This design was run with modified .lib files in place of the original ASAP7 PDK's. Gate delays, capacitances and power were changed (see the excerpt below), so these are not the results of the original ASAP7. The PDK's .lef, .gds and wire RC files are unchanged.

--- config.mk ---
export PLATFORM = asap7
export DESIGN_NAME = packed_mac_unit
export DESIGN_NICKNAME = d
export VERILOG_FILES = /design/src/rtl/packed_mac_pkg.sv /design/src/rtl/packed_mac_unit_mult.sv /design/src/rtl/packed_mac_unit.sv
export SDC_FILE = /design/constraint.sdc
export NUM_CORES = 2
export LEC_CHECK = 0
export ABC_AREA = 0
export BUFFER_PORTS_ARGS = -buffer_cell BUFx2_ASAP7_75t_R
export CAP_MARGIN = 20
export CORE_UTILIZATION = 55
export CORNER = WC
export CTS_BUF_LIST = BUFx16f_ASAP7_75t_R
export DETAILED_ROUTE_END_ITERATION = 6
export HOLD_SLACK_MARGIN = 15.0
export PLACE_DENSITY = 0.85
export SLEW_MARGIN = 10
export SYNTH_ARGS = -nofsm -noshare
export SYNTH_HDL_FRONTEND = slang
export SYNTH_SLANG_ARGS = --single-unit
export TNS_END_PERCENT = 5
export WC_NLDM_LIB_FILES = /design/modified/asap7sc7p5t_AO_RVT_SS_nldm_211120.lib /design/modified/asap7sc7p5t_INVBUF_RVT_SS_nldm_220122.lib /design/modified/asap7sc7p5t_OA_RVT_SS_nldm_211120.lib /design/modified/asap7sc7p5t_SIMPLE_RVT_SS_nldm_211120.lib /design/modified/asap7sc7p5t_SEQ_RVT_SS_nldm_220123.lib
--- constraint.sdc ---
# times in ps, capacitances in fF
create_clock -name clk -period 2930 [get_ports clk]
set_input_delay 0 -clock clk [delete_from_list [all_inputs] [get_ports clk]]
set_output_delay 0 -clock clk [all_outputs]
set_load 2 [all_outputs]
--- src/rtl/packed_mac_pkg.sv ---
// Shared constants and helpers for the packed multiply-accumulate unit.
// Lane modes, per-mode lane counts and product widths.
package packed_mac_pkg;

  localparam int MAX_LANES = 8;

  localparam logic [1:0] MODE_INT8 = 2'd0;
  localparam logic [1:0] MODE_INT4 = 2'd1;
  localparam logic [1:0] MODE_INT2 = 2'd2;

  function automatic int lanes_of(input logic [1:0] m);
    case (m)
      MODE_INT8: return 2;
      MODE_INT4: return 4;
      default:   return 8;
    endcase
  endfunction

  function automatic int prod_w(input logic [1:0] m);
    case (m)
      MODE_INT8: return 16;
      MODE_INT4: return 8;
      default:   return 4;
    endcase
  endfunction

  // Reserved encoding 3 behaves as int2.
  function automatic logic [1:0] norm_mode(input logic [1:0] m);
    return (m == 2'd3) ? MODE_INT2 : m;
  endfunction

endpackage

--- src/rtl/packed_mac_unit_mult.sv ---
// Registered lane-wise signed multiplier for packed_mac_unit.
// Products are sign-extended to ACC_W; valid/last/mode ride alongside.
module packed_lane_mult
  import packed_mac_pkg::*;
#(
  parameter int PIPE_STAGES = 4,
  parameter int ACC_W       = 20
) (
  input  logic                           clk,
  input  logic                           reset,
  input  logic                           in_valid,
  input  logic                           in_last,
  input  logic [1:0]                     in_mode,
  input  logic [15:0]                    in_x,
  input  logic [7:0]                     in_y,
  output logic                           out_valid,
  output logic                           out_last,
  output logic [1:0]                     out_mode,
  output logic [MAX_LANES*ACC_W-1:0]     out_prod
);

  localparam int PW = MAX_LANES * ACC_W;

  function automatic logic signed [15:0] mul8(
    input logic signed [7:0] a,
    input logic signed [7:0] b
  );
    logic signed [15:0] ea, eb;
    ea = 16'(a);
    eb = 16'(b);
    return ea * eb;
  endfunction

  function automatic logic signed [7:0] mul4(
    input logic signed [3:0] a,
    input logic signed [3:0] b
  );
    logic signed [7:0] ea, eb;
    ea = 8'(a);
    eb = 8'(b);
    return ea * eb;
  endfunction

  function automatic logic signed [3:0] mul2(
    input logic signed [1:0] a,
    input logic signed [1:0] b
  );
    logic signed [3:0] ea, eb;
    ea = 4'(a);
    eb = 4'(b);
    return ea * eb;
  endfunction

  logic [PW-1:0] prod;

  logic [PIPE_STAGES-1:0] v_q;
  logic [PIPE_STAGES-1:0] l_q;
  logic [1:0]             m_q [PIPE_STAGES];
  logic [PW-1:0]          p_q [PIPE_STAGES];

  // Exact per-lane products for the beat's mode; idle lanes stay zero.
  always_comb begin
    prod = '0;
    unique case (1'b1)
      (in_mode == MODE_INT8): begin
        for (int i = 0; i < 2; i++)
          prod[i*ACC_W +: ACC_W] = ACC_W'(mul8(in_x[8*i +: 8], in_y));
      end
      (in_mode == MODE_INT4): begin
        for (int i = 0; i < 4; i++)
          prod[i*ACC_W +: ACC_W] = ACC_W'(mul4(in_x[4*i +: 4], in_y[3:0]));
      end
      default: begin
        for (int i = 0; i < 8; i++)
          prod[i*ACC_W +: ACC_W] = ACC_W'(mul2(in_x[2*i +: 2], in_y[1:0]));
      end
    endcase
  end

  // Fixed-depth, never-stalling product pipeline.
  always_ff @(posedge clk) begin
    if (reset) begin
      v_q <= '0;
      l_q <= '0;
      for (int s = 0; s < PIPE_STAGES; s++) begin
        m_q[s] <= '0;
        p_q[s] <= '0;
      end
    end else begin
      v_q[0] <= in_valid;
      l_q[0] <= in_last;
      m_q[0] <= in_mode;
      p_q[0] <= prod;
      for (int s = 1; s < PIPE_STAGES; s++) begin
        v_q[s] <= v_q[s-1];
        l_q[s] <= l_q[s-1];
        m_q[s] <= m_q[s-1];
        p_q[s] <= p_q[s-1];
      end
    end
  end

  assign out_valid = v_q[PIPE_STAGES-1];
  assign out_last  = l_q[PIPE_STAGES-1];
  assign out_mode  = m_q[PIPE_STAGES-1];
  assign out_prod  = p_q[PIPE_STAGES-1];

endmodule

--- src/rtl/packed_mac_unit.sv ---
// Packed int8/int4/int2 multiply-accumulate with credited output queue.
// Define PACKED_MAC_SAT_EN for saturating lane adds (flagged in out_err).
module packed_mac_unit
  import packed_mac_pkg::*;
#(
  parameter int PIPE_STAGES = 4,
  parameter int ACC_W       = 20,
  parameter int OUT_DEPTH   = 2
) (
  input  logic                   clk,
  input  logic                   reset,
  input  logic                   in_valid,
  output logic                   in_ready,
  input  logic [15:0]            in_x,
  input  logic [7:0]             in_y,
  input  logic [1:0]             in_mode,
  input  logic                   in_last,
  output logic                   out_valid,
  input  logic                   out_ready,
  output logic [8*ACC_W-1:0]     out_acc,
  output logic [1:0]             out_mode,
  output logic                   out_err
);

  localparam int AW = MAX_LANES * ACC_W;
  localparam int CW = $clog2(OUT_DEPTH + 1);
  localparam int QW = (OUT_DEPTH > 1) ? $clog2(OUT_DEPTH) : 1;

  function automatic logic [QW-1:0] bump(input logic [QW-1:0] p);
    return (p == QW'(OUT_DEPTH - 1)) ? '0 : p + QW'(1);
  endfunction

  logic          accept, push, pop;
  logic [1:0]    m_norm, eff_mode, grp_mode;
  logic          grp_open, mism;
  logic [CW-1:0] credits, q_cnt;

  logic          p_valid, p_last;
  logic [1:0]    p_mode;
  logic [AW-1:0] p_prod;
  logic [PIPE_STAGES-1:0] mism_q;

  logic [AW-1:0] acc_q, acc_nxt;
  logic          acc_open, acc_err, err_nxt, sat_any;

  logic [AW-1:0] q_acc  [OUT_DEPTH];
  logic [1:0]    q_mode [OUT_DEPTH];
  logic          q_err  [OUT_DEPTH];
  logic [QW-1:0] wr_ptr, rd_ptr;

  assign in_ready = !reset && (credits != '0);
  assign accept   = in_valid && in_ready;
  assign m_norm   = norm_mode(in_mode);
  assign eff_mode = grp_open ? grp_mode : m_norm;
  assign mism     = grp_open && (m_norm != grp_mode);

  // Latch the group mode from its first accepted beat.
  always_ff @(posedge clk) begin
    if (reset) begin
      grp_open <= 1'b0;
      grp_mode <= MODE_INT8;
    end else if (accept) begin
      if (in_last) begin
        grp_open <= 1'b0;
      end else begin
        grp_open <= 1'b1;
        if (!grp_open) grp_mode <= m_norm;
      end
    end
  end

  packed_lane_mult #(
    .PIPE_STAGES(PIPE_STAGES),
    .ACC_W      (ACC_W)
  ) u_mult (
    .clk      (clk),
    .reset    (reset),
    .in_valid (accept),
    .in_last  (in_last),
    .in_mode  (eff_mode),
    .in_x     (in_x),
    .in_y     (in_y),
    .out_valid(p_valid),
    .out_last (p_last),
    .out_mode (p_mode),
    .out_prod (p_prod)
  );

  // Mode-mismatch flag travels in step with its beat's product.
  always_ff @(posedge clk) begin
    if (reset) begin
      mism_q <= '0;
    end else begin
      mism_q[0] <= accept && mism;
      for (int s = 1; s < PIPE_STAGES; s++)
        mism_q[s] <= mism_q[s-1];
    end
  end

  // Next accumulator value: load on a group's first beat, add otherwise.
  always_comb begin
    logic [ACC_W-1:0] base, add;
    logic [ACC_W:0]   sum;
    acc_nxt = '0;
    sat_any = 1'b0;
    for (int i = 0; i < MAX_LANES; i++) begin
      base = acc_open ? acc_q[i*ACC_W +: ACC_W] : '0;
      add  = p_prod[i*ACC_W +: ACC_W];
      sum  = {base[ACC_W-1], base} + {add[ACC_W-1], add};
`ifdef PACKED_MAC_SAT_EN
      if (sum[ACC_W] != sum[ACC_W-1]) begin
        sat_any = 1'b1;
        acc_nxt[i*ACC_W +: ACC_W] = sum[ACC_W] ?
          {1'b1, {(ACC_W-1){1'b0}}} :
          {1'b0, {(ACC_W-1){1'b1}}};
      end else begin
        acc_nxt[i*ACC_W +: ACC_W] = sum[ACC_W-1:0];
      end
`else
      acc_nxt[i*ACC_W +: ACC_W] = sum[ACC_W-1:0];
`endif
    end
    err_nxt = (acc_open && acc_err) || mism_q[PIPE_STAGES-1] || sat_any;
  end

  // Group accumulator; a last beat hands off to the queue and reopens clean.
  always_ff @(posedge clk) begin
    if (reset) begin
      acc_open <= 1'b0;
      acc_err  <= 1'b0;
      acc_q    <= '0;
    end else if (p_valid) begin
      acc_q <= acc_nxt;
      if (p_last) begin
        acc_open <= 1'b0;
        acc_err  <= 1'b0;
      end else begin
        acc_open <= 1'b1;
        acc_err  <= err_nxt;
      end
    end
  end

  assign push = p_valid && p_last;
  assign pop  = out_valid && out_ready;

  // Output FIFO; credits guarantee a free slot on every push.
  always_ff @(posedge clk) begin
    if (reset) begin
      wr_ptr <= '0;
      rd_ptr <= '0;
      q_cnt  <= '0;
      for (int e = 0; e < OUT_DEPTH; e++) begin
        q_acc[e]  <= '0;
        q_mode[e] <= '0;
        q_err[e]  <= 1'b0;
      end
    end else begin
      if (push) begin
        q_acc[wr_ptr]  <= acc_nxt;
        q_mode[wr_ptr] <= p_mode;
        q_err[wr_ptr]  <= err_nxt;
        wr_ptr         <= bump(wr_ptr);
      end
      if (pop) rd_ptr <= bump(rd_ptr);
      unique case ({push, pop})
        2'b10:   q_cnt <= q_cnt + CW'(1);
        2'b01:   q_cnt <= q_cnt - CW'(1);
        default: q_cnt <= q_cnt;
      endcase
    end
  end

  // Group credits: spent on an accepted last beat, returned on output.
  always_ff @(posedge clk) begin
    if (reset) begin
      credits <= CW'(OUT_DEPTH);
    end else begin
      unique case ({accept && in_last, pop})
        2'b10:   credits <= credits - CW'(1);
        2'b01:   credits <= credits + CW'(1);
        default: credits <= credits;
      endcase
    end
  end

  assign out_valid = (q_cnt != '0);
  assign out_acc   = out_valid ? q_acc[rd_ptr]  : '0;
  assign out_mode  = out_valid ? q_mode[rd_ptr] : '0;
  assign out_err   = out_valid ? q_err[rd_ptr]  : 1'b0;

endmodule

--- asap7_excerpts/config.mk ---
# Some lines of asap7/config.mk
# A value set with ?= is a default, which the design's own settings replace.
export DONT_USE_CELLS          = *x1p*_ASAP7* *xp*_ASAP7*
export DONT_USE_CELLS          += SDF* ICG*
export PLACE_DENSITY ?= 0.60
export MIN_ROUTING_LAYER       ?= M2
export MIN_CLK_ROUTING_LAYER   ?= M4
export MAX_ROUTING_LAYER       ?= M7
--- asap7_excerpts/tech.lef ---
# Some lines of asap7/lef/asap7_tech_1x_201209.lef
LAYER M2
  TYPE ROUTING ;
  DIRECTION HORIZONTAL ;
  WIDTH 0.018 ;
  PITCH 0.045 0.036 ;
END M2
LAYER M3
  TYPE ROUTING ;
  DIRECTION VERTICAL ;
  PITCH 0.036 ;
  WIDTH 0.018 ;
END M3
LAYER M4
  TYPE ROUTING ;
  DIRECTION HORIZONTAL ;
  PITCH 0.048 ;
  WIDTH 0.024 ;
END M4
LAYER M5
  TYPE ROUTING ;
  DIRECTION VERTICAL ;
  PITCH 0.048 ;
  WIDTH 0.024 ;
END M5
LAYER M6
  TYPE ROUTING ;
  DIRECTION HORIZONTAL ;
  PITCH 0.064 ;
  WIDTH 0.032 ;
END M6
LAYER M7
  TYPE ROUTING ;
  DIRECTION VERTICAL ;
  PITCH 0.064 ;
  WIDTH 0.032 ;
  TYPE ROUTING ;
  DIRECTION VERTICAL ;
END M7
# Some lines of asap7/lef/asap7sc7p5t_28_R_1x_220121a.lef
SITE asap7sc7p5t
  CLASS CORE ;
  SIZE 0.054 BY 0.270 ;
END asap7sc7p5t
--- asap7_excerpts/setRC.tcl ---
# Some lines of asap7/setRC.tcl
# kohm/um and fF/um, for estimates until the routed wires are extracted.
set_layer_rc -layer M2 -resistance 4.62311E-02 -capacitance 1.84542E-01
set_layer_rc -layer M3 -resistance 3.63251E-02 -capacitance 1.53955E-01
set_layer_rc -layer M4 -resistance 2.03083E-02 -capacitance 1.89434E-01
set_layer_rc -layer M5 -resistance 1.93005E-02 -capacitance 1.71593E-01
set_layer_rc -layer M6 -resistance 1.18619E-02 -capacitance 1.76146E-01
set_layer_rc -layer M7 -resistance 1.25311E-02 -capacitance 1.47030E-01
set_wire_rc -signal -resistance 3.23151E-02 -capacitance 1.73323E-01
set_wire_rc -clock -resistance 5.13971E-02 -capacitance 1.44549E-01
--- asap7_excerpts/modified/cells.lib ---
/* Modified .lib (not the original ASAP7 values) */
/* An excerpt, not the whole library; the values are the modified ones that the flow read. Cells:
   for some kinds of gate, the type with the most total area after synthesis. It also covers part of
   the worst setup path after synthesis. Delay tables are given for some arcs of that path, cut to
   the rows and columns near its slews and loads. Of an arc's conditions, only those that set its
   delay on the path are kept. The other tables are samples, cut to their first index points. All
   files have the units and conditions of the first. Everything else is left out. */
/* /design/modified/asap7sc7p5t_AO_RVT_SS_nldm_211120.lib (modified) */
library (asap7sc7p5t_AO_RVT_SS_nldm_211120) {
  delay_model : table_lookup;
  capacitive_load_unit (1,ff);
  leakage_power_unit : "1pW";
  time_unit : "1ps";
  voltage_unit : "1V";
  nom_voltage : 0.63;
  lu_table_template (delay_template_7x7_x1) {
    variable_1 : input_net_transition;
    variable_2 : total_output_net_capacitance;
  }
  cell (AO21x1_ASAP7_75t_R) {
    area : 0.08748;
    leakage_power () {
      value : 941.386;
    }
    pin (Y) {
      direction : output;
      function : "(A1 * A2) + (B)";
    }
    pin (A1) {
      direction : input;
      capacitance : 0.576247;
      rise_capacitance : 0.576247;
      fall_capacitance : 0.567907;
    }
    pin (A2) {
      direction : input;
      capacitance : 0.591642;
      rise_capacitance : 0.591376;
      fall_capacitance : 0.591642;
    }
    pin (B) {
      direction : input;
      capacitance : 0.592638;
      rise_capacitance : 0.588382;
      fall_capacitance : 0.592638;
    }
  }
  cell (AO22x1_ASAP7_75t_R) {
    area : 0.13122;
    pin (Y) {
      direction : output;
      function : "(A1 * A2) + (B1 * B2)";
      timing () {
        related_pin : "B2";
        timing_sense : positive_unate;
        timing_type : combinational;
        when : "(!A1 * A2 * B1)";
        cell_rise (delay_template_7x7_x1) {
          index_1 ("20, 40");
          index_2 ("0.72, 1.44");
          values ( \
            "66.1258, 76.954", \
            "78.2252, 89.0531" \
          );
        }
      }
    }
    pin (A1) {
      direction : input;
      capacitance : 0.389105;
      rise_capacitance : 0.389105;
      fall_capacitance : 0.387539;
    }
    pin (A2) {
      direction : input;
      capacitance : 0.42636;
      rise_capacitance : 0.4237;
      fall_capacitance : 0.42636;
    }
    pin (B1) {
      direction : input;
      capacitance : 0.414187;
      rise_capacitance : 0.414187;
      fall_capacitance : 0.408829;
    }
    pin (B2) {
      direction : input;
      capacitance : 0.442827;
      rise_capacitance : 0.442827;
      fall_capacitance : 0.442622;
    }
  }
}
/* /design/modified/asap7sc7p5t_INVBUF_RVT_SS_nldm_220122.lib (modified) */
library (asap7sc7p5t_INVBUF_RVT_SS_nldm_211120) {
  lu_table_template (delay_template_7x7_x1) {
    variable_1 : input_net_transition;
    variable_2 : total_output_net_capacitance;
  }
  cell (BUFx2_ASAP7_75t_R) {
    area : 0.0729;
    leakage_power () {
      value : 1018.39;
    }
    pin (Y) {
      direction : output;
      function : "A";
    }
    pin (A) {
      direction : input;
      capacitance : 0.552085;
      rise_capacitance : 0.552085;
      fall_capacitance : 0.551949;
    }
  }
  cell (BUFx3_ASAP7_75t_R) {
    area : 0.08748;
    pin (Y) {
      direction : output;
      function : "A";
      timing () {
        related_pin : "A";
        timing_sense : positive_unate;
        timing_type : combinational;
        cell_fall (delay_template_7x7_x1) {
          index_1 ("20, 40, 80, 160");
          index_2 ("5.76, 11.52");
          values ( \
            "47.3478, 59.4486", \
            "55.7552, 67.8511", \
            "69.2658, 81.6319", \
            "87.1385, 99.8319" \
          );
        }
      }
    }
    pin (A) {
      direction : input;
      capacitance : 0.640601;
      rise_capacitance : 0.640545;
      fall_capacitance : 0.640601;
    }
  }
  cell (INVx1_ASAP7_75t_R) {
    area : 0.04374;
    leakage_power () {
      value : 820.303;
    }
    pin (Y) {
      direction : output;
      function : "!A";
      timing () {
        related_pin : "A";
        timing_sense : negative_unate;
        timing_type : combinational;
        cell_rise (delay_template_7x7_x1) {
          index_1 ("5, 10, 20");
          index_2 ("0.72, 1.44, 2.88");
          values ( \
            "14.8047, 21.7887, 35.5793", \
            "17.4412, 24.4734, 38.2797", \
            "22.6629, 29.8429, 43.6802" \
          );
        }
      }
    }
    pin (A) {
      direction : input;
      capacitance : 0.711882;
      rise_capacitance : 0.711882;
      fall_capacitance : 0.711078;
    }
  }
}
/* /design/modified/asap7sc7p5t_OA_RVT_SS_nldm_211120.lib (modified) */
library (asap7sc7p5t_OA_RVT_SS_nldm_211120) {
  lu_table_template (delay_template_7x7_x1) {
    variable_1 : input_net_transition;
    variable_2 : total_output_net_capacitance;
  }
  cell (OA211x2_ASAP7_75t_R) {
    area : 0.11664;
    pin (Y) {
      direction : output;
      function : "(A1 * B * C) + (A2 * B * C)";
      timing () {
        related_pin : "C";
        timing_sense : positive_unate;
        timing_type : combinational;
        when : "(A1 * A2 * B)";
        cell_fall (delay_template_7x7_x1) {
          index_1 ("20, 40");
          index_2 ("1.44, 2.88");
          values ( \
            "62.666, 69.2098", \
            "70.3857, 76.8928" \
          );
        }
      }
    }
    pin (A1) {
      direction : input;
      capacitance : 0.565647;
      rise_capacitance : 0.562567;
      fall_capacitance : 0.565647;
    }
    pin (A2) {
      direction : input;
      capacitance : 0.601754;
      rise_capacitance : 0.601754;
      fall_capacitance : 0.601191;
    }
    pin (B) {
      direction : input;
      capacitance : 0.456178;
      rise_capacitance : 0.456178;
      fall_capacitance : 0.449919;
    }
    pin (C) {
      direction : input;
      capacitance : 0.468945;
      rise_capacitance : 0.468945;
      fall_capacitance : 0.460336;
    }
  }
  cell (OAI22x1_ASAP7_75t_R) {
    area : 0.1458;
    leakage_power () {
      value : 1565.93;
    }
    pin (Y) {
      direction : output;
      function : "(!A1 * !A2) + (!B1 * !B2)";
    }
    pin (A1) {
      direction : input;
      capacitance : 1.23297;
      rise_capacitance : 1.22312;
      fall_capacitance : 1.23297;
    }
    pin (A2) {
      direction : input;
      capacitance : 1.40599;
      rise_capacitance : 1.40599;
      fall_capacitance : 1.40347;
    }
    pin (B1) {
      direction : input;
      capacitance : 1.12522;
      rise_capacitance : 1.12522;
      fall_capacitance : 1.12208;
    }
    pin (B2) {
      direction : input;
      capacitance : 1.29809;
      rise_capacitance : 1.29809;
      fall_capacitance : 1.28429;
    }
  }
}
/* /design/modified/asap7sc7p5t_SIMPLE_RVT_SS_nldm_211120.lib (modified) */
library (asap7sc7p5t_SIMPLE_RVT_SS_nldm_211120) {
  lu_table_template (delay_template_7x7_x1) {
    variable_1 : input_net_transition;
    variable_2 : total_output_net_capacitance;
  }
  power_lut_template (power_template_7x7_x1) {
    variable_1 : input_transition_time;
    variable_2 : total_output_net_capacitance;
  }
  cell (AND2x2_ASAP7_75t_R) {
    area : 0.08748;
    leakage_power () {
      value : 2484.31;
    }
    pin (Y) {
      direction : output;
      function : "(A * B)";
      timing () {
        related_pin : "A";
        timing_sense : positive_unate;
        timing_type : combinational;
        cell_rise (delay_template_7x7_x1) {
          index_1 ("5, 10");
          index_2 ("1.44, 2.88");
          values ( \
            "44.7639, 53.7396", \
            "47.0197, 55.9909" \
          );
        }
      }
    }
    pin (A) {
      direction : input;
      capacitance : 0.60412;
      rise_capacitance : 0.60412;
      fall_capacitance : 0.590158;
    }
    pin (B) {
      direction : input;
      capacitance : 0.662024;
      rise_capacitance : 0.661349;
      fall_capacitance : 0.662024;
    }
  }
  cell (FAx1_ASAP7_75t_R) {
    area : 0.20412;
    leakage_power () {
      value : 3333.92;
    }
    pin (CON) {
      direction : output;
      function : "(!A * !B) + (!A * !CI) + (!B * !CI)";
    }
    pin (SN) {
      direction : output;
      function : "(A * B * !CI) + (A * !B * CI) + (!A * B * CI) + (!A * !B * !CI)";
    }
    pin (A) {
      direction : input;
      capacitance : 1.83275;
      rise_capacitance : 1.83275;
      fall_capacitance : 1.82915;
    }
    pin (B) {
      direction : input;
      capacitance : 2.00535;
      rise_capacitance : 2.00424;
      fall_capacitance : 2.00535;
    }
    pin (CI) {
      direction : input;
      capacitance : 1.52175;
      rise_capacitance : 1.51674;
      fall_capacitance : 1.52175;
    }
  }
  cell (MAJx2_ASAP7_75t_R) {
    area : 0.13122;
    pin (Y) {
      direction : output;
      function : "(A * B) + (A * C) + (B * C)";
      timing () {
        related_pin : "C";
        timing_sense : positive_unate;
        timing_type : combinational;
        when : "(!A * B)";
        cell_fall (delay_template_7x7_x1) {
          index_1 ("40, 80, 160");
          index_2 ("1.44, 2.88");
          values ( \
            "82.4778, 91.277", \
            "96.727, 105.822", \
            "116.636, 126.174" \
          );
        }
      }
    }
    pin (A) {
      direction : input;
      capacitance : 0.605909;
      rise_capacitance : 0.605597;
      fall_capacitance : 0.605909;
    }
    pin (B) {
      direction : input;
      capacitance : 1.14039;
      rise_capacitance : 1.13123;
      fall_capacitance : 1.14039;
    }
    pin (C) {
      direction : input;
      capacitance : 0.962057;
      rise_capacitance : 0.962057;
      fall_capacitance : 0.960196;
    }
  }
  cell (NAND2x1_ASAP7_75t_R) {
    area : 0.08748;
    leakage_power () {
      value : 601.741;
    }
    pin (Y) {
      direction : output;
      function : "(!A) + (!B)";
      timing () {
        related_pin : "A";
        timing_sense : negative_unate;
        timing_type : combinational;
        cell_rise (delay_template_7x7_x1) {
          index_1 ("5, 10, 20");
          index_2 ("0.72, 1.44, 2.88");
          values ( \
            "17.5116, 23.0643, 33.9357", \
            "19.4351, 25.0355, 35.952", \
            "23.5738, 29.1401, 40.057" \
          );
        }
      }
    }
    pin (A) {
      direction : input;
      capacitance : 1.31336;
      rise_capacitance : 1.31336;
      fall_capacitance : 1.26724;
    }
    pin (B) {
      direction : input;
      capacitance : 1.31271;
      rise_capacitance : 1.31258;
      fall_capacitance : 1.31271;
    }
  }
  cell (NOR2x1_ASAP7_75t_R) {
    area : 0.08748;
    leakage_power () {
      value : 1298.43;
    }
    pin (Y) {
      direction : output;
      function : "(!A * !B)";
      timing () {
        related_pin : "A";
        timing_sense : negative_unate;
        timing_type : combinational;
        cell_rise (delay_template_7x7_x1) {
          index_1 ("5, 10, 20");
          index_2 ("0.72, 1.44, 2.88");
          values ( \
            "14.6419, 19.5245, 29.1832", \
            "16.3556, 21.2745, 30.9728", \
            "19.3223, 24.2779, 34.0352" \
          );
        }
      }
      internal_power () {
        related_pin : "B";
        rise_power (power_template_7x7_x1) {
          index_1 ("5, 10");
          index_2 ("0.72, 1.44");
          values ( \
            "0.134297, 0.136252", \
            "0.130696, 0.133041" \
          );
        }
      }
    }
    pin (A) {
      direction : input;
      capacitance : 1.12825;
      rise_capacitance : 1.09571;
      fall_capacitance : 1.12825;
    }
    pin (B) {
      direction : input;
      capacitance : 1.14678;
      rise_capacitance : 1.14678;
      fall_capacitance : 1.14472;
    }
  }
  cell (OR2x2_ASAP7_75t_R) {
    area : 0.08748;
    leakage_power () {
      value : 1106.17;
    }
    pin (Y) {
      direction : output;
      function : "(A) + (B)";
    }
    pin (A) {
      direction : input;
      capacitance : 0.638596;
      rise_capacitance : 0.627268;
      fall_capacitance : 0.638596;
    }
    pin (B) {
      direction : input;
      capacitance : 0.657208;
      rise_capacitance : 0.657208;
      fall_capacitance : 0.65585;
    }
  }
  cell (OR5x1_ASAP7_75t_R) {
    area : 0.11664;
    pin (Y) {
      direction : output;
      function : "(A) + (B) + (C) + (D) + (E)";
      timing () {
        related_pin : "E";
        timing_sense : positive_unate;
        timing_type : combinational;
        cell_fall (delay_template_7x7_x1) {
          index_1 ("20, 40");
          index_2 ("0.72, 1.44, 2.88");
          values ( \
            "106.147, 116.344, 132.438", \
            "110.587, 120.779, 136.915" \
          );
        }
      }
    }
    pin (A) {
      direction : input;
      capacitance : 0.652128;
      rise_capacitance : 0.652128;
      fall_capacitance : 0.649318;
    }
    pin (B) {
      direction : input;
      capacitance : 0.586898;
      rise_capacitance : 0.578479;
      fall_capacitance : 0.586898;
    }
    pin (C) {
      direction : input;
      capacitance : 0.584812;
      rise_capacitance : 0.573853;
      fall_capacitance : 0.584812;
    }
    pin (D) {
      direction : input;
      capacitance : 0.58654;
      rise_capacitance : 0.573631;
      fall_capacitance : 0.58654;
    }
    pin (E) {
      direction : input;
      capacitance : 0.636755;
      rise_capacitance : 0.622511;
      fall_capacitance : 0.636755;
    }
  }
  cell (XNOR2x2_ASAP7_75t_R) {
    area : 0.16038;
    leakage_power () {
      value : 2492.77;
    }
    pin (Y) {
      direction : output;
      function : "(A * B) + (!A * !B)";
      internal_power () {
        related_pin : "B";
        when : "!A";
        rise_power (power_template_7x7_x1) {
          index_1 ("5, 10");
          index_2 ("1.44, 2.88");
          values ( \
            "0.500995, 0.508143", \
            "0.496411, 0.503408" \
          );
        }
      }
    }
    pin (A) {
      direction : input;
      capacitance : 1.24502;
      rise_capacitance : 1.2439;
      fall_capacitance : 1.24502;
    }
    pin (B) {
      direction : input;
      capacitance : 1.18513;
      rise_capacitance : 1.18513;
      fall_capacitance : 1.06763;
    }
  }
  cell (XOR2x2_ASAP7_75t_R) {
    area : 0.16038;
    pin (Y) {
      direction : output;
      function : "(A * !B) + (!A * B)";
      timing () {
        related_pin : "B";
        timing_sense : negative_unate;
        timing_type : combinational;
        when : "A";
        cell_rise (delay_template_7x7_x1) {
          index_1 ("20, 40, 80");
          index_2 ("1.44, 2.88");
          values ( \
            "79.9376, 88.9122", \
            "89.9, 98.8499", \
            "104.757, 113.684" \
          );
        }
      }
    }
    pin (A) {
      direction : input;
      capacitance : 1.16921;
      rise_capacitance : 1.08124;
      fall_capacitance : 1.16921;
    }
    pin (B) {
      direction : input;
      capacitance : 1.2436;
      rise_capacitance : 1.2436;
      fall_capacitance : 1.23255;
    }
  }
}
/* /design/modified/asap7sc7p5t_SEQ_RVT_SS_nldm_220123.lib (modified) */
library (asap7sc7p5t_SEQ_RVT_SS_nldm_220123) {
  lu_table_template (delay_template_7x7) {
    variable_1 : input_net_transition;
    variable_2 : total_output_net_capacitance;
  }
  power_lut_template (passive_power_template_7x1) {
    variable_1 : input_transition_time;
  }
  cell (DFFHQNx1_ASAP7_75t_R) {
    area : 0.2916;
    leakage_power () {
      value : 2046.36;
    }
    pin (QN) {
      direction : output;
      function : "IQN";
      timing () {
        related_pin : "CLK";
        timing_sense : non_unate;
        timing_type : rising_edge;
        cell_fall (delay_template_7x7) {
          index_1 ("5, 10, 20");
          index_2 ("2.88, 5.76, 11.52");
          values ( \
            "110.202, 133.43, 171.493", \
            "112.424, 135.659, 173.716", \
            "116.828, 140.072, 178.061" \
          );
        }
      }
    }
    pin (CLK) {
      direction : input;
      capacitance : 0.544898;
      rise_capacitance : 0.544812;
      fall_capacitance : 0.544898;
      internal_power () {
        when : "(!D * !QN)";
        fall_power (passive_power_template_7x1) {
          index_1 ("5, 10, 20");
          values ( \
            "0.550588, 0.548023, 0.543024" \
          );
        }
      }
    }
    pin (D) {
      direction : input;
      capacitance : 0.640166;
      rise_capacitance : 0.640166;
      fall_capacitance : 0.632762;
    }
    ff (IQN,IQNN) {
      clocked_on : "CLK";
      next_state : "!D";
    }
  }
}
# results with the modified .lib
# After elaboration in Yosys (flattened, before gate mapping)
# Memories as Yosys holds them, arrays and structs flattened. A register that Yosys moved wholly into a read port is not among the register bits.
# Index checks and enable logic that the tools add are counted.
[totals] ff_bits=183 ram_bits=974 in_bits=31 output_inout_bits=165 wordCells=133 memories=5
[classes] addsub=14 mul=14 n_eq_ne=7 mux=52 bitwise=9 reduce_logical=20
[mem_list] memory="u_mult.p_q" depth=4 word_bits=160 read_ports=4 rd_ports_with_merged_regs=0 write_ports=4 line="packed_mac_unit_mult.sv:59" text="logic [PW-1:0] p_q [PIPE_STAGES];"
[mem_list] memory="q_acc" depth=2 word_bits=160 read_ports=1 rd_ports_with_merged_regs=1 write_ports=2 line="packed_mac_unit.sv:46" text="logic [AW-1:0] q_acc [OUT_DEPTH];"
[mem_list] memory="u_mult.m_q" depth=4 word_bits=2 read_ports=4 rd_ports_with_merged_regs=0 write_ports=4 line="packed_mac_unit_mult.sv:58" text="logic [1:0] m_q [PIPE_STAGES];"
[mem_list] memory="q_mode" depth=2 word_bits=2 read_ports=1 rd_ports_with_merged_regs=1 write_ports=2 line="packed_mac_unit.sv:47" text="logic [1:0] q_mode [OUT_DEPTH];"
[mem_list] memory="q_err" depth=2 word_bits=1 read_ports=1 rd_ports_with_merged_regs=1 write_ports=2 line="packed_mac_unit.sv:48" text="logic q_err [OUT_DEPTH];"
[ops] operator="160-bit 2-to-1 mux" n=6
[ops] operator="20-bit adder" n=8
[ops] operator="20-bit 2-to-1 mux" n=8
[ops] operator="40-bit one-hot mux with 2 select lines" n=2
[ops] operator="160-bit OR reduction" n=1
[ops] operator="80-bit 2-to-1 mux" n=1
[ops] operator="2-bit by 2-bit multiplier with 4-bit output" n=8
[ops] operator="4-bit by 4-bit multiplier with 8-bit output" n=4
[ops] operator="8-bit by 8-bit multiplier with 16-bit output" n=2
[ops] operator="1-bit 2-to-1 mux" n=25
[ops] operator="2-bit 2-to-1 mux" n=8
[ops] operator="1-bit logical AND" n=8
[ops] operator="1-bit bitwise OR" n=8
[ops] operator="2-bit one-hot mux with 2 select lines" n=2
[ops] operator="2-bit nonzero test" n=4
[ops] operator="2-bit by 1-bit equality test with 1-bit output (second input constant)" n=3
[ops] operator="2-bit equality test (second input constant)" n=3
[ops] operator="2-bit by 1-bit adder with 2-bit output (second input constant)" n=2
[ops] operator="2-bit OR reduction" n=2
[ops] operator="2-bit by 1-bit subtractor with 2-bit output (second input constant)" n=2
[ops] operator="1-bit adder (second input constant)" n=2
[ops] operator="2-bit zero test" n=1
[ops] operator="2-bit != test" n=1
[ops] operator="2-bit AND reduction" n=1
[ops] operator="4 further kinds" n=4

# Logic depth before layout (Yosys ltp)
[depth] depth_word=7 depth_mapped=38 mapped_depth_nobuf=25

# Modules after synthesis
# A second synthesis with hierarchy kept.
[hier_totals] hier_cells=6159 hier_area_um2=776.852
[modules_own_cells] mod="packed_mac_unit" instances=1 cells_each=4516 area_per_inst_um2=560.499 seq_area_each_um2=146.383
[modules_own_cells] mod="packed_lane_mult" instances=1 cells_each=1643 area_per_inst_um2=216.353 seq_area_each_um2=79.315

# Worst setup path before layout
# OpenSTA, ideal clock, no wires.
[synth_timing] kind="register to register" startpoint="register acc_open" endpoint="memory q_acc[1][18] (netlist name)" setup_ps=36.3 arrival_time_ps=2754.7 required_time_ps=2893.7 setup_slack_ps=139.0 path_stages_with_launch=39 path_buffers=14 synth_period_minus_slack_ps=2791.0 path_cell_list="DFFHQNx1 > BUFx6f > BUFx3 > BUFx3 > BUFx4f > BUFx2 > BUFx2 > BUFx3 > BUFx3 > BUFx2 > BUFx3 > BUFx5 > BUFx2 > BUFx2 > OR2x2 > FAx1 > INVx1 > AO221x1 > (+3 left out) > AO21x1 > AO21x1 > OAI21x1 > FAx1 > INVx1 > FAx1 > AO221x1 > OA22x2 > AO21x1 > AO32x1 > OA211x2 > BUFx2 > MAJx2 > OR5x1 > XOR2x2 > OA21x2 > OA21x2 > AO22x1"
[synth_rtl] item="start: declaration" line="packed_mac_unit.sv:44" text="logic acc_open, acc_err, err_nxt, sat_any;"
[synth_rtl] item="start signal: assignment" line="packed_mac_unit.sv:129" text="acc_open <= 1'b0;"
[synth_rtl] item="start signal: assignment" line="packed_mac_unit.sv:135" text="acc_open <= 1'b0;"
[synth_rtl] item="start signal: assignment" line="packed_mac_unit.sv:138" text="acc_open <= 1'b1;"
[synth_rtl] item="end: declaration" line="packed_mac_unit.sv:46"

# Worst setup path after layout
[layout_timing] startpoint="register acc_open" endpoint="register acc_q[39]"
[layout_via] elab_chain_cells=2
[layout_lines] item="20-bit 2-to-1 mux" line="packed_mac_unit.sv:107" text="base = acc_open ? acc_q[i*ACC_W +: ACC_W] : '0;"
[layout_lines] item="20-bit adder" line="packed_mac_unit.sv:109" text="sum = {base[ACC_W-1], base} + {add[ACC_W-1], add};"
[layout_lines] item="end signal: assignment" line="packed_mac_unit.sv:133" text="acc_q <= acc_nxt;"
[layout_lines] item="end: declaration" line="packed_mac_unit.sv:43" text="logic [AW-1:0] acc_q, acc_nxt;"
# No other way between the ends.
# A chain may end at the register's enable or synchronous reset.

# The excerpt's cells in the synthesized netlist
[synth_cells_by_type] cell="DFFHQNx1" n=774 area_um2=225.698
[synth_cells_by_type] cell="XNOR2x2" n=286 area_um2=45.869
[synth_cells_by_type] cell="NOR2x1" n=428 area_um2=37.441
[synth_cells_by_type] cell="OAI22x1" n=238 area_um2=34.700
[synth_cells_by_type] cell="NAND2x1" n=369 area_um2=32.280
[synth_cells_by_type] cell="OA211x2" n=265 area_um2=30.910
[synth_cells_by_type] cell="BUFx2" n=407 area_um2=29.670
[synth_cells_by_type] cell="FAx1" n=145 area_um2=29.597
[synth_cells_by_type] cell="INVx1" n=527 area_um2=23.051
[synth_cells_by_type] cell="AO21x1" n=206 area_um2=18.021
[synth_cells_by_type] cell="AND2x2" n=205 area_um2=17.933
[synth_cells_by_type] cell="AO22x1" n=97 area_um2=12.728
[synth_cells_by_type] cell="OR2x2" n=145 area_um2=12.685
[synth_cells_by_type] cell="XOR2x2" n=45 area_um2=7.217
[synth_cells_by_type] cell="MAJx2" n=45 area_um2=5.905
[synth_cells_by_type] cell="OR5x1" n=14 area_um2=1.633
[synth_cells_by_type] cell="BUFx3" n=11 area_um2=0.962
[synth_cells_by_type] cell="other types (28)" n=771 area_um2=84.710
[synth_cells_by_type] cell="total" n=4978 area_um2=651.012

# Worst setup path after synthesis, arc by arc
# OpenSTA, ideal clock, no wires.
[synth_launch] kind="register to register" launch_clk_at_ps=0.0
[synth_path_arcs] cell="DFFHQNx1" arc="CLK -> QN" edge_in_out="rise -> fall" input_slew_ps=0.0 load_cap_fF=4.78 arc_delay_ps=123.3
[synth_path_arcs] cell="BUFx6f" arc="A -> Y" edge_in_out="fall -> fall" input_slew_ps=88.5 load_cap_fF=6.92 arc_delay_ps=63.1
[synth_path_arcs] cell="BUFx3" arc="A -> Y" edge_in_out="fall -> fall" input_slew_ps=26.8 load_cap_fF=7.03 arc_delay_ps=52.9
[synth_path_arcs] cell="BUFx3" arc="A -> Y" edge_in_out="fall -> fall" input_slew_ps=37.0 load_cap_fF=7.57 arc_delay_ps=58.3
[synth_path_arcs] cell="BUFx4f" arc="A -> Y" edge_in_out="fall -> fall" input_slew_ps=39.3 load_cap_fF=7.45 arc_delay_ps=54.5
[synth_path_arcs] cell="BUFx2" arc="A -> Y" edge_in_out="fall -> fall" input_slew_ps=31.5 load_cap_fF=7.70 arc_delay_ps=65.8
[synth_path_arcs] cell="BUFx2" arc="A -> Y" edge_in_out="fall -> fall" input_slew_ps=54.4 load_cap_fF=8.42 arc_delay_ps=76.7
[synth_path_arcs] cell="BUFx3" arc="A -> Y" edge_in_out="fall -> fall" input_slew_ps=59.3 load_cap_fF=6.14 arc_delay_ps=63.1
[synth_path_arcs] cell="BUFx3" arc="A -> Y" edge_in_out="fall -> fall" input_slew_ps=35.0 load_cap_fF=7.70 arc_delay_ps=57.7
[synth_path_arcs] cell="BUFx2" arc="A -> Y" edge_in_out="fall -> fall" input_slew_ps=39.7 load_cap_fF=8.12 arc_delay_ps=70.6
[synth_path_arcs] cell="BUFx3" arc="A -> Y" edge_in_out="fall -> fall" input_slew_ps=56.9 load_cap_fF=7.70 arc_delay_ps=65.6
[synth_path_arcs] cell="BUFx5" arc="A -> Y" edge_in_out="fall -> fall" input_slew_ps=40.7 load_cap_fF=11.25 arc_delay_ps=69.7
[synth_path_arcs] cell="(+15 left out)"
[synth_path_arcs] cell="AO221x1" arc="B1 -> Y" edge_in_out="fall -> fall" input_slew_ps=132.5 load_cap_fF=0.68 arc_delay_ps=128.9
[synth_path_arcs] cell="OA22x2" arc="A2 -> Y" edge_in_out="fall -> fall" input_slew_ps=41.7 load_cap_fF=3.42 arc_delay_ps=57.9
[synth_path_arcs] cell="AO21x1" arc="A1 -> Y" edge_in_out="fall -> fall" input_slew_ps=29.7 load_cap_fF=2.20 arc_delay_ps=87.7
[synth_path_arcs] cell="AO32x1" arc="A3 -> Y" edge_in_out="fall -> fall" input_slew_ps=56.5 load_cap_fF=0.46 arc_delay_ps=106.4
[synth_path_arcs] cell="OA211x2" arc="C -> Y" edge_in_out="fall -> fall" input_slew_ps=31.9 load_cap_fF=0.55 arc_delay_ps=63.2
[synth_path_arcs] cell="BUFx2" arc="A -> Y" edge_in_out="fall -> fall" input_slew_ps=20.8 load_cap_fF=5.76 arc_delay_ps=55.4
[synth_path_arcs] cell="MAJx2" arc="C -> Y" edge_in_out="fall -> fall" input_slew_ps=43.0 load_cap_fF=0.64 arc_delay_ps=78.6
[synth_path_arcs] cell="OR5x1" arc="E -> Y" edge_in_out="fall -> fall" input_slew_ps=28.1 load_cap_fF=1.23 arc_delay_ps=115.2
[synth_path_arcs] cell="XOR2x2" arc="B -> Y" edge_in_out="fall -> rise" input_slew_ps=47.1 load_cap_fF=0.68 arc_delay_ps=87.8
[synth_path_arcs] cell="OA21x2" arc="A2 -> Y" edge_in_out="rise -> rise" input_slew_ps=23.5 load_cap_fF=0.66 arc_delay_ps=33.7
[synth_path_arcs] cell="OA21x2" arc="B -> Y" edge_in_out="rise -> rise" input_slew_ps=14.8 load_cap_fF=1.49 arc_delay_ps=35.5
[synth_path_arcs] cell="AO22x1" arc="B2 -> Y" edge_in_out="rise -> rise" input_slew_ps=20.7 load_cap_fF=0.64 arc_delay_ps=65.3
[synth_path_end] arrival_time_ps=2754.7 required_time_ps=2893.7 setup_slack_ps=138.9

# results with the modified .lib
==> reports/qor.yml <==
timing:
  period_needed_ps: 2297
  setup_viol: 0
  rsz0062_at_grt: "no"
  fin_tns_setup_ps: 0
  setup_slack_ps: 632.6
  timing.hold.ws_ps: 26.15
  drv_slew: 0
  fmax_mhz: 435.3
  tightest_slew_ps: 311.0
  finalCritPeriodShare: 0.7841
  slew_headroom: 0.02797
  finalHoldViolCount: 0
  fin_worst_skew_ps: 21.08
finish:
  final_common_cell: "DFFHQNx1"
  layout_common_cells: "DFFHQNx1, INVx1, NOR2x1, NAND2x1"
  num-nets-final: 5107
  antennaDiodeCount: 0
  fillCellCount: 5559
  area_growth_pct: 3.453
  design_area_sq_um: 673.5
  drive_above_1_share: 0.3382
placed_design:
  gp_congestion: 0.5846
  hpwl_um: 8633
  placed_area_sq_um: 652.6
  port_buffers: 195
  post-place-ws_ps: 659.7
power_and_ir_drop:
  p_leak_uw: 6.309
  finalPower_uw: 699.1
  powerDensity_nw_per_um2: 1038
  peakVddDrop_uv: 716.4
floorplanning:
  die_area_sq_um: 1325
  pin_count: 196
  core_sq_um: 1178
  num_rows: 127
  die_y_um: 36.40
  die_w_um: 36.40
  start_util: 0.5528
routing:
  via_count: 42190
  wl_m2_um: 4586
  firstDrtPassIters: 4
  wl_m3_um: 6117
  vias_per_cell: 7.985
  drtAntennaViolNets: 0
  drcViolationCount: 0
  wl_per_cell_um: 2.341
  routed_wl_um: 12370
  drt_iter0_drc: 1248
  route.top_layer_used: "M5"
  wl_m4_um: 1415
setup_path:
  rr_worst_depth: 24
  timing.rr.end: "acc_q[39]"
  cp_data_required_time_ps: 3034
  worstSetupEndpointType: "register"
  cp-start-kind: "register"
  rrSetupSlack_ps: 633
  criticalPathCategory: "reg -> reg"
  crit_path_max_fanout: 27
  cp.arrival_ps: 2401
  r2r-start: "acc_open"
synthesis:
  synth_top_flop_cell: "DFFHQNx1"
  syn_nets: 5154
  yosys_warnings: 1
  seq_area_frac_synth: 0.3467
  avgSynthCellArea_sq_um: 0.1308
  ys_types: 45
  yosysTopAreaCell: "DFFHQNx1"
  synth_seq_cells: 774
  syn_inst: 4978
  ys_top_cells_by_area: "DFFHQNx1, XNOR2x2, NOR2x1"
  netlist.area_leader.share: 0.3467
  ys_async_sr_fraction: 0
  synth_area_sq_um: 651.0
global_route:
  grt_usage: 0.1098
  grt_first_pass_wirelength_um: 19330
  overflow: 0
  grt_max_degree: 92
  grt_pass1_vias: 38120
run_status:
  outcome: "finished, final reports clean"
clocking:
  postCtsSetupRepairBufs: 0
  clock_sinks: 774
  cts_root_buf: "BUFx16f"
  clockBufferDepth: 3
  cts_tree: "done"
  path_clk_slew_ps: 30
  insertion_delay_ps: 156
  cts_buffers: 43
  htree_levels: 2
job:
  drv_cap: 0
min_path:
  holdPathStages: 5
  min_to: "mism_q[0]"
  hold_start: "in_mode[0]"
  hold_path.class: "in -> reg"
[stage by stage]
stage	cells	utilization
after detailed placement	5158	0.5541
final	5283	0.5719
after global placement	5141	0.5531
after floorplan	4978	-
after global routing	5283	0.5719
after CTS	5278	0.5716
[final cells by class]
type | count | area, sq um | share of cell area
Sequential cell | 774 | 225.9 | 0.3354
Clock inverter | 36 | 3.791 | 0.005629
Multi-Input combinational cell | 3254 | 371.2 | 0.5511
Inverter | 529 | 23.36 | 0.03468
Timing Repair Buffer | 329 | 26.21 | 0.03892
Tap cell | 318 | 9.273 | 0.01377
Clock buffer | 43 | 13.79 | 0.02048
[routing by layer]
metal  GRT usage  vias to the layer above
M3        0.2265                     2504
M1             -                    16170
M5       0.01547                        0
M2        0.2660                    23280
M6             0                        0
M4       0.02521                      231
M7             0                        -
[how the worst max path moves through the flow]
stage          startpoint            to  slack (ps)  cells past startpoint
2_1_floorplan    acc_open  q_acc[1][18]         139                     38
3_3_place_gp     acc_open     acc_q[39]         669                     24
3_5_place_dp     acc_open     acc_q[39]         660                     24
4_1_cts          acc_open     acc_q[39]         640                     24
5_1_grt          acc_open     acc_q[39]         576                     24
6_report         acc_open     acc_q[39]         633                     24
[timing repair]
item	CTS	global route
hold endpoints to repair	72	0
hold buffers	41	0
gates resized for setup	0	0
[logic make-up (layout without fill, tap and decap cells)]
group,after synthesis,after routing,synth area share
AND/OR/NAND/NOR,1481,1481,0.2024
AO/OA/AOI/OAI,1252,1252,0.2316
flip-flops,774,774,0.3467
buffers and inverters,950,937,0.08322
XOR/XNOR,331,331,0.08154
adder cells (fa/ha/maj),190,190,0.05453
[registers in the layout, summed over array words and instances (netlist names), 2 cells and up, named ones only]
signal	flops
acc_q	160
credits	2
grp_mode	2
mism_q	4
q_acc	320
q_cnt	2
q_err	2
q_mode	4
u_mult.l_q	4
u_mult.m_q	8
u_mult.p_q	256
u_mult.v_q	4
[critical path, stage by stage (launching register included)]
cell      delay [ps]
DFFHQNx3         226
OR3x1            135
FAx1              79
INVx1             57
FAx1              74
INVx1             83
AO221x1          119
OA21x2            37
OA21x2            47
OR2x2             61
AO21x1            66
AO21x1            68
OA21x2            39
FAx1             104
FAx1             161
AO221x1          143
OA21x2            39
AO221x1          114
AO22x1           107
AND3x1           101
OR5x1            119
OA211x2           62
AO22x1            80
AND2x2            80
AOI21x1           44
[synth_stat cells, types with 2 or more instances]
master,count
AND3x1,95
OR2x2,145
OR5x1,14
XOR2x2,45
AND5x1,6
OAI22x1,238
OA21x2,208
AOI22x1,8
XNOR2x2,286
BUFx3,11
AOI211x1,8
OAI21x1,48
AND4x1,36
AOI221x1,6
AO21x1,206
NAND3x1,5
NAND2x1,369
OR4x1,32
OA211x2,265
AND2x2,205
FAx1,145
OR3x1,141
MAJx2,45
INVx2,2
AO32x1,21
DFFHQNx1,774
AO31x2,6
INVx1,527
AO22x1,97
AO221x1,26
NOR2x1,428
OA22x2,29
NOR3x1,3
BUFx2,407
AO211x2,7
OA33x2,6
AOI21x1,64
OA31x2,7
[where the power goes]
group | switching [uW] | total (uW) | internal, uW
Clock | 102 | 201 | 99.0
Sequential | 6.71 | 325 | 317
Combinational | 80.9 | 173 | 87.1
Total | 189 | 699 | 503
(Power assumes the default switching activity.)
